===== src/rtl/conf_spi_regfile.sv =====
// SPI configuration receiver: oversamples the ARM SPI link, decodes fixed-length frames
// into shadow registers and transfers them to the active outputs on glitch-safe cycles.
module conf_spi_regfile #(
    parameter int DW         = 8,
    parameter int NREGS      = 4,
    parameter int FRAME_BITS = 16
) (
    input  logic                ck_1356meg,
    input  logic                nrst,
    input  logic                spck,
    input  logic                ncs,
    input  logic                mosi,
    output logic                miso,
    input  logic                commit_ok,
    output logic [NREGS*DW-1:0] conf_regs,
    output logic                conf_update,
    output logic                frame_err
);

    localparam int CW = $clog2(FRAME_BITS + 2);
    localparam int PW = (NREGS > 1) ? $clog2(NREGS) : 1;

    logic [2:0]            spck_p;
    logic [2:0]            ncs_p;
    logic [1:0]            mosi_p;
    logic                  spck_rise, spck_fall, ncs_rise, ncs_fall, ncs_s, mosi_s;

    logic [FRAME_BITS-1:0] rx_shift;
    logic [FRAME_BITS-1:0] tx_shift;
    logic [CW-1:0]         bit_cnt;
    logic                  frame_active;

    logic [DW-1:0]         shadow [NREGS];
    logic [DW-1:0]         active [NREGS];
    logic [NREGS-1:0]      pending;
    logic [PW-1:0]         rd_ptr;

    logic [3:0]            opcode, index;
    logic [DW-1:0]         wr_data;
    logic                  len_ok, idx_ok, do_write, do_read, do_err, do_commit;
    logic [NREGS-1:0]      wr_mask;

    // ncs synchroniser resets low so a frame already in flight at reset release never
    // produces a falling edge; frame_active then keeps its trailing rise from decoding.
    always_ff @(posedge ck_1356meg or negedge nrst) begin
        if (!nrst) begin
            spck_p <= '0;
            ncs_p  <= '0;
            mosi_p <= '0;
        end else begin
            spck_p <= {spck_p[1:0], spck};
            ncs_p  <= {ncs_p[1:0], ncs};
            mosi_p <= {mosi_p[0], mosi};
        end
    end

    assign ncs_s     = ncs_p[1];
    assign mosi_s    = mosi_p[1];
    assign spck_rise = spck_p[1] & ~spck_p[2];
    assign spck_fall = ~spck_p[1] & spck_p[2];
    assign ncs_rise  = ncs_p[1] & ~ncs_p[2];
    assign ncs_fall  = ~ncs_p[1] & ncs_p[2];

    assign opcode  = rx_shift[FRAME_BITS-1 -: 4];
    assign index   = rx_shift[FRAME_BITS-5 -: 4];
    assign wr_data = rx_shift[DW-1:0];

    always_comb begin
        len_ok   = (bit_cnt == CW'(FRAME_BITS));
        idx_ok   = ({28'd0, index} < 32'(NREGS));
        do_write = 1'b0;
        do_read  = 1'b0;
        do_err   = 1'b0;
        wr_mask  = '0;
        if (ncs_rise && frame_active) begin
            if (len_ok && idx_ok && opcode == 4'b0001) begin
                do_write = 1'b1;
                wr_mask  = NREGS'(1) << index;
            end else if (len_ok && idx_ok && opcode == 4'b1000) begin
                do_read = 1'b1;
            end else begin
                do_err = 1'b1;
            end
        end
        do_commit = commit_ok && (pending != '0);
    end

    always_ff @(posedge ck_1356meg or negedge nrst) begin
        if (!nrst) begin
            rx_shift     <= '0;
            bit_cnt      <= '0;
            frame_active <= 1'b0;
        end else begin
            if (spck_rise && !ncs_s)
                rx_shift <= {rx_shift[FRAME_BITS-2:0], mosi_s};
            if (ncs_fall)
                bit_cnt <= '0;
            else if (spck_rise && !ncs_s && bit_cnt != CW'(FRAME_BITS + 1))
                bit_cnt <= bit_cnt + 1'b1;
            if (ncs_fall)
                frame_active <= 1'b1;
            else if (ncs_rise)
                frame_active <= 1'b0;
        end
    end

    // A write decoded in a commit cycle lands in pending only, never straight in active.
    always_ff @(posedge ck_1356meg or negedge nrst) begin
        if (!nrst) begin
            for (int i = 0; i < NREGS; i++) begin
                shadow[i] <= '0;
                active[i] <= '0;
            end
            pending     <= '0;
            rd_ptr      <= '0;
            conf_update <= 1'b0;
            frame_err   <= 1'b0;
        end else begin
            for (int i = 0; i < NREGS; i++) begin
                if (wr_mask[i])
                    shadow[i] <= wr_data;
                if (do_commit && pending[i])
                    active[i] <= shadow[i];
            end
            pending     <= (do_commit ? '0 : pending) | wr_mask;
            if (do_read)
                rd_ptr <= index[PW-1:0];
            conf_update <= do_commit;
            frame_err   <= do_err;
        end
    end

    always_ff @(posedge ck_1356meg or negedge nrst) begin
        if (!nrst)
            tx_shift <= '0;
        else if (ncs_fall)
            tx_shift <= {active[rd_ptr], {(FRAME_BITS-DW){1'b0}}};
        else if (spck_fall && !ncs_s)
            tx_shift <= {tx_shift[FRAME_BITS-2:0], 1'b0};
    end

    assign miso = ~ncs_s & tx_shift[FRAME_BITS-1];

    always_comb begin
        conf_regs = '0;
        for (int i = 0; i < NREGS; i++)
            conf_regs[i*DW +: DW] = active[i];
    end

endmodule

===== config.mk =====
export PLATFORM = ihp-sg13g2
export DESIGN_NAME = conf_spi_regfile
export DESIGN_NICKNAME = d
export VERILOG_FILES = /design/src/rtl/conf_spi_regfile.sv
export SDC_FILE = /design/constraint.sdc
export NUM_CORES = 1
export LEC_CHECK = 0
export ABC_CLOCK_PERIOD_IN_PS = 2400
export BUFFER_PORTS_ARGS = -buffer_cell sg13g2_buf_2
export CORE_MARGIN = 20
export CORE_UTILIZATION = 25
export CTS_BUF_LIST = sg13g2_buf_16
export DETAILED_ROUTE_END_ITERATION = 7
export PLACE_DENSITY = 0.47
export SYNTH_ARGS = -nofsm -noshare
export SYNTH_HDL_FRONTEND = slang
export SYNTH_SLANG_ARGS = --single-unit

===== constraint.sdc =====
create_clock -name ck_1356meg -period 2.4 [get_ports ck_1356meg]
set_input_delay 0.24 -clock ck_1356meg [delete_from_list [all_inputs] [get_ports ck_1356meg]]
set_output_delay 0.24 -clock ck_1356meg [all_outputs]
set_load 0.05 [all_outputs]

# Word-level counts from Yosys, hierarchy flattened
# Cells that the tools add are included.
# totals
reg_bits	118
out_inout_bits	35
inputBits	6
wordCells	73
# op_classes
n_eq_ne	4
n_bitwise	11
shift	1
n_addsub	1
n_lt_le_gt_ge	2
muxes	18
reduce_logical	17
# op_table
cell	count
$mux W16	2
$bmux W8 S2	1
$mux W8	2
$logic_and A1 B1 Y1	12
$mux W4	3
$mux W5	2
$mux W1	8
$reduce_bool A2 Y1	3
$add A5 B1 Y5 const B	1
$and A1 B1 Y1	5
$eq A5 B5 Y1 const B	1
$ne A5 B5 Y1 const B	1
$eq A4 B1 Y1 const B	1
$eq A4 B4 Y1 const B	1
$lt A4 B3 Y1 const B	1
$not A1 Y1	4
$or A4 B4 Y4	1
$reduce_bool A4 Y1	1
$shl A1 B4 Y4 const A	1
$ge A3 B3 Y1 const B	1
$not A2 Y3	1
$logic_not A1 Y1	1

# Logic depth before layout (Yosys ltp)
# Gate-level depths: netlist of run 1.
# depth
ltp_word	6
mapped_depth	6
depth_no_buf	4

# Least setup slack after synthesis of run 1
# OpenSTA, ideal clock, no wires.
# synth_timing
path_type	reg-to-reg
from	reg bit_cnt[0]
to	reg shadow[24] in the netlist's numbering
slack_ns	1.365
arrival_time_ns	0.913
path_stages_with_launch	6
path_cell_list	dfrbpq_1 nor2_2 and4_2 and4_1 buf_8 mux2_1
# synth_via
elab_chain_cells	5
# synth_lines
element	line_no	text
start, declared	30	logic [CW-1:0] bit_cnt;
start signal, assigned	99	bit_cnt <= bit_cnt + 1'b1;
$eq A5 B5 Y1	69	len_ok = (bit_cnt == CW'(FRAME_BITS));
$logic_and A1 B1 Y1 (2 in a row)	76	if (len_ok && idx_ok && opcode == 4'b0001) begin
$mux W4	76	
$mux W4	75	if (ncs_rise && frame_active) begin
end signal, assigned by index	121	shadow[i] <= wr_data;
end, declared	33	logic [DW-1:0] shadow [NREGS];
# Every way passes these cells.
# A chain may end at the register's enable or synchronous reset.

# Worst setup path after layout of run 1
# layout_timing
from	reg ncs_p[2]
to	reg shadow[19] in the netlist's numbering
# layout_via
elab_chain_cells	4
# layout_lines
element	line_no	text
start, declared	24	logic [2:0] ncs_p;
start signal, assigned	52	ncs_p <= {ncs_p[1:0], ncs};
$not A1 Y1	61	assign ncs_rise = ncs_p[1] & ~ncs_p[2];
$and A1 B1 Y1	61	
$logic_and A1 B1 Y1	75	
$mux W4	75	
# Every way passes these cells.

==> results.ini, run 1 <==
[outcome]
status = complete, but fails checks
violations = max-fanout violations

[clocking]
worstSkewPairLatency_ps = 220
clockBufferDepth = 2
clock_sinks = 110
cts_hold_buf = 0
cts_resized = 0
cts_tree = built
cts_htree_levels = 4
cts_post_setup_buffers_inserted = 0
cts_buffers = 17
cts.reportedPaths.clkPinSlew_ps = 30
cts_root_buffer = buf_16

[worst_setup_path]
endpoint_kind = flop
path_class = flop to flop
crit_arrival_ps = 1690
startpoint_type = flop
reg2regPathDepth = 5
required_ps = 2500
crit_fanout = 6

[die]
taps = 0
die_h_um = 221
io_pins = 41
coreArea_mm2 = 0.0321
dieWidth_um = 221
row_count = 47
die-area_mm2 = 0.0488
start_util_pct = 25.5

[synth]
synth_fp_nets = 311
seq_area_frac_synth_pct = 65.9
synthesis.area_mm2 = 0.00817
synth_area_per_cell_um2 = 26.8
yosys-top-cells-count = dfrbpq_1 (110), mux2_1 (78), o21ai_1 (15)
synth_ff_type = dfrbpq_1
yosys.area.top_type = dfrbpq_1
synthDistinctLibCells = 30
ys_top_cells_by_area = dfrbpq_1 (66%), mux2_1 (17%), mux4_1 (3.7%), a22oi_1 (1.9%), o21ai_1 (1.7%)
synth.top_cell.area_share_pct = 65.9
synth_seq_cells = 110
syn_inst = 305
synthMostInstantiatedCell = dfrbpq_1
synth_warnings = 1

[timing]
worst_pin_slew_ps = 534
drv_slew = 0
timing.final.crit_period_ps = 1590
setup_viol = 0
fmax_ghz = 0.628
clock_skew_ps = 7.62
rsz0062_at_grt = no
hold_viol_final = 0
tns_ps = 0
slew_headroom_pct = 78.7
post-route-period-util_pct = 66.3
fanout_violations = 1

[final_layout]
final_cells = 382
syn_to_final_growth_pct = 15.1
diodes = 0
finalInstanceArea_mm2 = 0.00940
fin_util_pct = 29.3
fin_nets = 388
layout-drive-gt1-share_pct = 16.8
nFillCells = 2053

[run]
max_cap_viol_count = 0

[detailed_routing]
wl_per_cell_um = 39.6
ant_nets = 0
drtIter0Drc = 169
via_per_inst = 6.91
wl_mm = 15.1
routed-via-count = 2640
dr.pass1.iters = 4
route.detailed.drc = 0

[pwr]
ir_worst_vdd_mv = 3.96
powerDensity_mw_per_mm2 = 455
power_leakage_nw = 1480
p_total_w = 0.00428

[global_routing]
grt_max_degree = 17
antenna_found_initial = 0
grt_pass1_wl_mm = 22.7
track_usage_pct = 4.35
grt_pass1_vias = 2986
overflow = 0

[hold_path]
hold_depth = 1
hp-class = primary input to flop

[place]
gp_congestion = 0.483
placed_area_mm2 = 0.00862
dp.cells = 363
portBuffers = 40
dp_hpwl_mm = 11.1

-- worst max-delay path: stages (launching register included) --
cell	delay, ps
dfrbpq_1	210
nand3b_1	190
nor3_2	160
nand4_1	490
buf_1	260
mux2_1	170
-- sequential cells by signal, summed over array words and instances (netlist names), 2 cells and up --
register   cells
shadow        32
rx_shift      16
conf_regs     32
rd_ptr         2
mosi_p         2
tx_shift       8
ncs_p          3
pending        4
bit_cnt        5
spck_p         3
-- stage by stage --
stage | worst slack (ps) | hold slack, ps
floorplan | 1360 | 184
global placement | 800 | 187
detailed placement | 775 | 184
CTS | 749 | 90.7
global route | 646 | 70.4
finish | 808 | 110
-- layer usage --
metal	vias up	global-route usage, %	part of all wire [%]	routed length, um
Metal1	1357	-	-	-
Metal2	1261	10.1	50	7610
Metal3	22	7.49	48	7290
Metal4	0	0.0547	1.4	218
Metal5	-	0	0	0
-- path summary, 6_finish.rpt --
path / from / endpoint / slack, ps
worst max register to register: ncs_p[2] / shadow[19] / 810
worst min register to register: mosi_p[0] / mosi_p[1] / 190
worst min-delay path: ncs / ncs_p[0] / 110
min in group asynchronous: nrst / conf_regs[10] / 270
max in group asynchronous: nrst / conf_regs[14] / 1410
worst max-delay path: ncs_p[2] / shadow[19] / 810
-- where the power goes --
part           total (W)  switching (W)  internal (W)
registers        0.00265      0.0000722       0.00258
clock network    0.00154       0.000510       0.00102
logic          0.0000960      0.0000524     0.0000435
-- cells in the final DEF (no fill, tap or decap), drive strengths merged --
cell type and n:
a21o 1, a21oi 4, a22oi 14, and2 2, and3 2, and4 3
buf 89, dfrbpq 110, inv 12, mux2 78, mux4 8, nand2 11
nand2b 1, nand3b 1, nand4 7, nor2 7, nor2b 7, nor3 3
nor4 2, o21ai 15, or2 1, xnor2 1, xor2 3
-- cell families after synthesis --
logic type,after synthesis,synth area share [%]
buffers and inverters,24,2.49
xor gates and xnor gates,4,0.711
muxes,86,21.0
AOI/OAI and AO/OA,34,4.12
DFF,110,65.9
and+or+nand+nor,47,5.68
-- final cells by class --
class,count,area [um2],area share [%]
Clock inverter,2,10.9,0.116
Clock buffer,17,771,8.20
Multi-Input combinational cell,171,2580,27.4
Timing Repair Buffer,72,597,6.35
Inverter,10,54.4,0.579
Sequential cell,110,5390,57.3
Power figures use the tool's default switching activity.
==> inputs of run 2 (changes only) <==
--- a/config.mk
+++ b/config.mk
@@ -5,7 +5,7 @@
 export SDC_FILE = /design/constraint.sdc
 export NUM_CORES = 1
 export LEC_CHECK = 0
-export ABC_CLOCK_PERIOD_IN_PS = 2400
+export ABC_CLOCK_PERIOD_IN_PS = 1600
 export BUFFER_PORTS_ARGS = -buffer_cell sg13g2_buf_2
 export CORE_MARGIN = 20
 export CORE_UTILIZATION = 25
==> constraint.sdc (replaced) <==
create_clock -name ck_1356meg -period 1.6 [get_ports ck_1356meg]
set_input_delay 0.16 -clock ck_1356meg [delete_from_list [all_inputs] [get_ports ck_1356meg]]
set_output_delay 0.16 -clock ck_1356meg [all_outputs]
set_load 0.05 [all_outputs]
==> run 2 against run 1 <==
Net effect: the run still ends with max-fanout violations unresolved; utilization grew 0.23 points; design area grew 0.77%; combinational power is 50% higher; count of clock-buffer cells in the layout stayed put; hold slack got worse by 79 ps; sequential share of layout area is 0.44 points lower; clock power grew 50%; clock skew increased by 0.96 ps; largest cell class unchanged.
==> results.ini, run 2 (synthesized netlist as in run 1, its figures left out) <==
[timing]
hold_viol_final = 0
worst_pin_slew_ps = 371
fmax_ghz = 0.752
timing.final.ws_setup_ps = 270
tns_ps = 0
setup_viol = 0
clock_skew_ps = 8.58
rsz0062_at_grt = no
fanout_violations = 1
timing.final.crit_period_ps = 1330
drv_slew = 0
slew_headroom_pct = 85.2
post-route-period-util_pct = 83.1

[final_layout]
layout-drive-gt1-share_pct = 17.4
diodes = 0
layout_common_cells = dfrbpq_1 (110), mux2_1 (78), buf_2 (45)
layout_commonest_cell = dfrbpq_1
fin_nets = 397
syn_to_final_growth_pct = 15.9
finalInstanceArea_mm2 = 0.00947
nFillCells = 2064
multi_input_area_mm2 = 0.00258
seq_area_mm2 = 0.00539
final_cells = 391

[pwr]
power_leakage_nw = 1470
powerDensity_mw_per_mm2 = 678
ir_worst_vdd_mv = 4.86

[detailed_routing]
wl_mm = 14.9
route.detailed.drc = 0
dr.pass1.iters = 6
drtIter0Drc = 111
via_per_inst = 6.72
ant_nets = 0
routed-via-count = 2626
wl_per_cell_um = 38.2

[worst_setup_path]
crit_arrival_ps = 1420
critPathCapture = shadow[24]
startpoint_type = flop
endpoint_kind = flop
reg2regPathDepth = 5
cp-startpoint = ncs_p[2]
path_class = flop to flop
rr_endpoint = shadow[24]
rr_startpoint = ncs_p[2]
ff2ff_setup_slack_ps = 270
required_ps = 1690
crit_fanout = 7

[place]
portBuffers = 40
placed_area_mm2 = 0.00869
dp_hpwl_mm = 11.3
pre_cts_slack_ps = 267
gp_congestion = 0.482
dp.cells = 372

[global_routing]
grt_pass1_vias = 2984
grt_max_degree = 17
antenna_found_initial = 0
grt_pass1_wl_mm = 22.7
track_usage_pct = 4.31
overflow = 0

[die]
coreArea_mm2 = 0.0321
taps = 0
row_count = 47
die_h_um = 221
dieWidth_um = 221
die-area_mm2 = 0.0488
io_pins = 41
start_util_pct = 25.5

[clocking]
clockBufferDepth = 2
worstSkewPairLatency_ps = 220
cts_tree = built
cts_post_setup_buffers_inserted = 0
cts_htree_levels = 4
cts_hold_buf = 0
clock_sinks = 110
cts.reportedPaths.clkPinSlew_ps = 30
cts_buffers = 17
cts_resized = 0
cts_root_buffer = buf_16

[run]
max_cap_viol_count = 0

[outcome]
status = complete, but fails checks
violations = max-fanout violations

[hold_path]
hold_start = spck
hp-class = primary input to flop

## run 2: cell type report
class | count | share of cell area, %
flip-flops and latches | 110 | 56.9
multi-input cells | 171 | 27.2
clock inverters | 2 | 0.115
clock buffers | 17 | 8.14
repair buffers | 81 | 7.07
inverters | 10 | 0.574
## run 2: how the worst min path moves through the flow
stage | end | depth (start not counted) | slack, ps
after floorplan | mosi_p[1] | 0 | 180
after global placement | mosi_p[1] | 0 | 190
after global routing | spck_p[0] | 1 | 10
final | spck_p[0] | 1 | 30
after CTS | spck_p[0] | 1 | 10
after detailed placement | mosi_p[1] | 0 | 180
## run 2: routing by layer
metal | routed length (um) | vias to the layer above | global-route usage, %
Metal1 | - | 1378 | -
Metal5 | 0 | - | 0
Metal2 | 7840 | 1231 | 10.1
Metal3 | 6990 | 17 | 7.40
Metal4 | 112 | 0 | 0
## run 2: power by group
group	total (W)	internal (W)	switching, W
sequential	0.00397	0.00386	0.000103
clock	0.00231	0.00154	0.000775
combinational	0.000144	0.0000660	0.0000781
## run 2: through the flow
stage | hold slack (ps) | utilization, % | power, W
floorplan | 184 | - | 0.00404
global placement | 186 | 27.1 | 0.00415
detailed placement | 184 | 27.1 | 0.00415
CTS | 11.2 | 29.5 | 0.00647
global route | 9.91 | 29.5 | 0.00659
finish | 30.6 | 29.5 | 0.00642
## run 2: critical path, stage by stage, from the launching register on
cell and delay (ps):
dfrbpq_1 220, nand3b_1 200, nor3_2 170, and4_1 290, buf_2 150, mux2_1 180
==> inputs of run 3 (changes only) <==
--- a/config.mk
+++ b/config.mk
@@ -5,13 +5,13 @@
 export SDC_FILE = /design/constraint.sdc
 export NUM_CORES = 1
 export LEC_CHECK = 0
-export ABC_CLOCK_PERIOD_IN_PS = 1600
+export ABC_CLOCK_PERIOD_IN_PS = 1220
 export BUFFER_PORTS_ARGS = -buffer_cell sg13g2_buf_2
 export CORE_MARGIN = 20
 export CORE_UTILIZATION = 25
 export CTS_BUF_LIST = sg13g2_buf_16
 export DETAILED_ROUTE_END_ITERATION = 7
-export PLACE_DENSITY = 0.47
+export PLACE_DENSITY = 0.48
 export SYNTH_ARGS = -nofsm -noshare
 export SYNTH_HDL_FRONTEND = slang
 export SYNTH_SLANG_ARGS = --single-unit
==> constraint.sdc (replaced) <==
create_clock -name ck_1356meg -period 1.22 [get_ports ck_1356meg]
set_input_delay 0.122 -clock ck_1356meg [delete_from_list [all_inputs] [get_ports ck_1356meg]]
set_output_delay 0.122 -clock ck_1356meg [all_outputs]
set_load 0.05 [all_outputs]
==> run 3 against run 2 <==
Net effect: the run still ends with max-fanout violations unresolved; fmax is 16% higher; sequential power is 31% higher; critical path depth unchanged; die area did not move; via count unchanged; combinational power rose by 51%; utilization up 0.75 points; hold slack better by 140 ps; count of clock-buffer cells in the layout stayed put; flip-flop and latch count stayed put; global-route usage barely moved; setup slack got worse by 200 ps; highest routed layer unchanged.
==> results.ini, run 3 (synthesized netlist as in run 1, its figures left out) <==
[outcome]
status = complete, but fails checks
violations = max-fanout violations

[place]
portBuffers = 40
gp_congestion = 0.482
dp_hpwl_mm = 11.0
pre_cts_slack_ps = 23.7

[worst_setup_path]
rr_startpoint = rx_shift[13]
ff2ff_setup_slack_ps = 70
required_ps = 1320
critPathBufInv = 1
crit_cells = 5
cp-startpoint = rx_shift[13]
rr_endpoint = shadow[28]
crit_fanout = 5
endpoint_kind = flop
crit_arrival_ps = 1250
slowest_delay_ps = 230
critPathCapture = shadow[28]
crit_family = simple AND/OR/NAND/NOR gates
startpoint_type = flop
reg2regPathDepth = 5
path_cells = nor3_2 -> and4_2 -> and4_1 -> buf_2 -> mux2_1
path_class = flop to flop
crit_path_top_delay_cell = and4_2

[hold_path]
hold_start = commit_ok
hp-class = primary input to flop

[final_layout]
seq_area_mm2 = 0.00539
layout_common_cells = dfrbpq_1 (109), mux2_1 (78), buf_2 (49)
diodes = 0
fin_util_pct = 30.3
layout-drive-gt1-share_pct = 20.6
multi_input_area_mm2 = 0.00258
nFillCells = 2056
layout_commonest_cell = dfrbpq_1
syn_to_final_growth_pct = 18.9
fin_nets = 409

[clocking]
cts_tree = built
cts_root_buffer = buf_16
cts_htree_levels = 4
cts.reportedPaths.clkPinSlew_ps = 30
worstSkewPairLatency_ps = 220
cts_buffers = 17
clock_sinks = 110
clockBufferDepth = 2

[timing]
fmax_ghz = 0.870
fanout_violations = 1
slew_headroom_pct = 79.7
setup_viol = 0
clock_skew_ps = 12.8
worst_pin_slew_ps = 509
hold_viol_final = 0
drv_slew = 0
hold_ws_ps = 167
timing.final.ws_setup_ps = 70.6
timing.final.crit_period_ps = 1150
tns_ps = 0
post-route-period-util_pct = 94.2
rsz0062_at_grt = yes

[detailed_routing]
route.detailed.drc = 0
ant_nets = 0
dr.pass1.iters = 4
via_per_inst = 6.52
wl_mm = 15.0
routed-via-count = 2626
wl_per_cell_um = 37.2
drtIter0Drc = 95

[die]
row_count = 47
coreArea_mm2 = 0.0321
taps = 0
die-area_mm2 = 0.0488
io_pins = 41
die_h_um = 221
start_util_pct = 25.5
dieWidth_um = 221

[global_routing]
grt_pass1_vias = 2967
track_usage_pct = 4.30
grt.busiest_layer = Metal2
grt_pass1_wl_mm = 22.3
grt_util_metal4_pct = 0
antenna_found_initial = 0
grt_max_degree = 17
metal2_usage_pct = 9.95
overflow = 0
use_metal3_pct = 7.50

[pwr]
power_leakage_nw = 1460
powerDensity_mw_per_mm2 = 869
ir_worst_vdd_mv = 16.9

[run]
max_cap_viol_count = 0

-- run 3: report_power, final --
| group | switching [W] | internal (W) | total (W) |
|---|---|---|---|
| sequential | 0.000137 | 0.00507 | 0.00521 |
| combinational | 0.000113 | 0.000106 | 0.000218 |
| clock | 0.00101 | 0.00201 | 0.00302 |
-- run 3: what timing repair did --
item                                    4_1_cts  5_1_grt
hold endpoints to repair                      3        0
gates resized for setup                       0        8
endpoints found under the setup margin        0       32
setup buffers                                 0        3
hold buffers                                  3        0
-- run 3: stage by stage --
stage | cell area (um2) | std cells | power, W
2_1_floorplan | 8170 | 305 | 0.00530
3_3_place_gp | 8840 | 379 | 0.00546
3_5_place_dp | 8840 | 379 | 0.00547
4_1_cts | 9670 | 401 | 0.00852
5_1_grt | 9720 | 403 | 0.00868
6_report | 9720 | 403 | 0.00845
-- run 3: worst register-to-register path, delay by kind of cell, from the launching register on --
| kind | cells | stage delay [ps] |
|---|---|---|
| simple gates | 3 | 560 |
| buf+inv | 1 | 130 |
| mux | 1 | 160 |
| flops | 1 | 190 |
-- run 3: cell type report --
cell class	count	area share (%)
clock buffer	17	7.94
clock inverter	2	0.112
inverter	10	0.560
multi-input combinational	171	26.6
sequential	110	55.5
timing repair buffer	93	9.36
-- run 3: worst min path at each step --
stage | to | slack (ps) | cells after the start
after floorplan | mosi_p[0] | 150 | 0
after global placement | mosi_p[1] | 180 | 0
after detailed placement | mosi_p[1] | 180 | 0
after CTS | pending[0] | 150 | 3
after global routing | pending[0] | 160 | 3
final | pending[0] | 170 | 3
-- run 3: routing by layer --
layer	wire (um)	vias up
Metal1	-	1406
Metal2	7680	1204
Metal3	7220	16
Metal4	96	0
Metal5	0	-
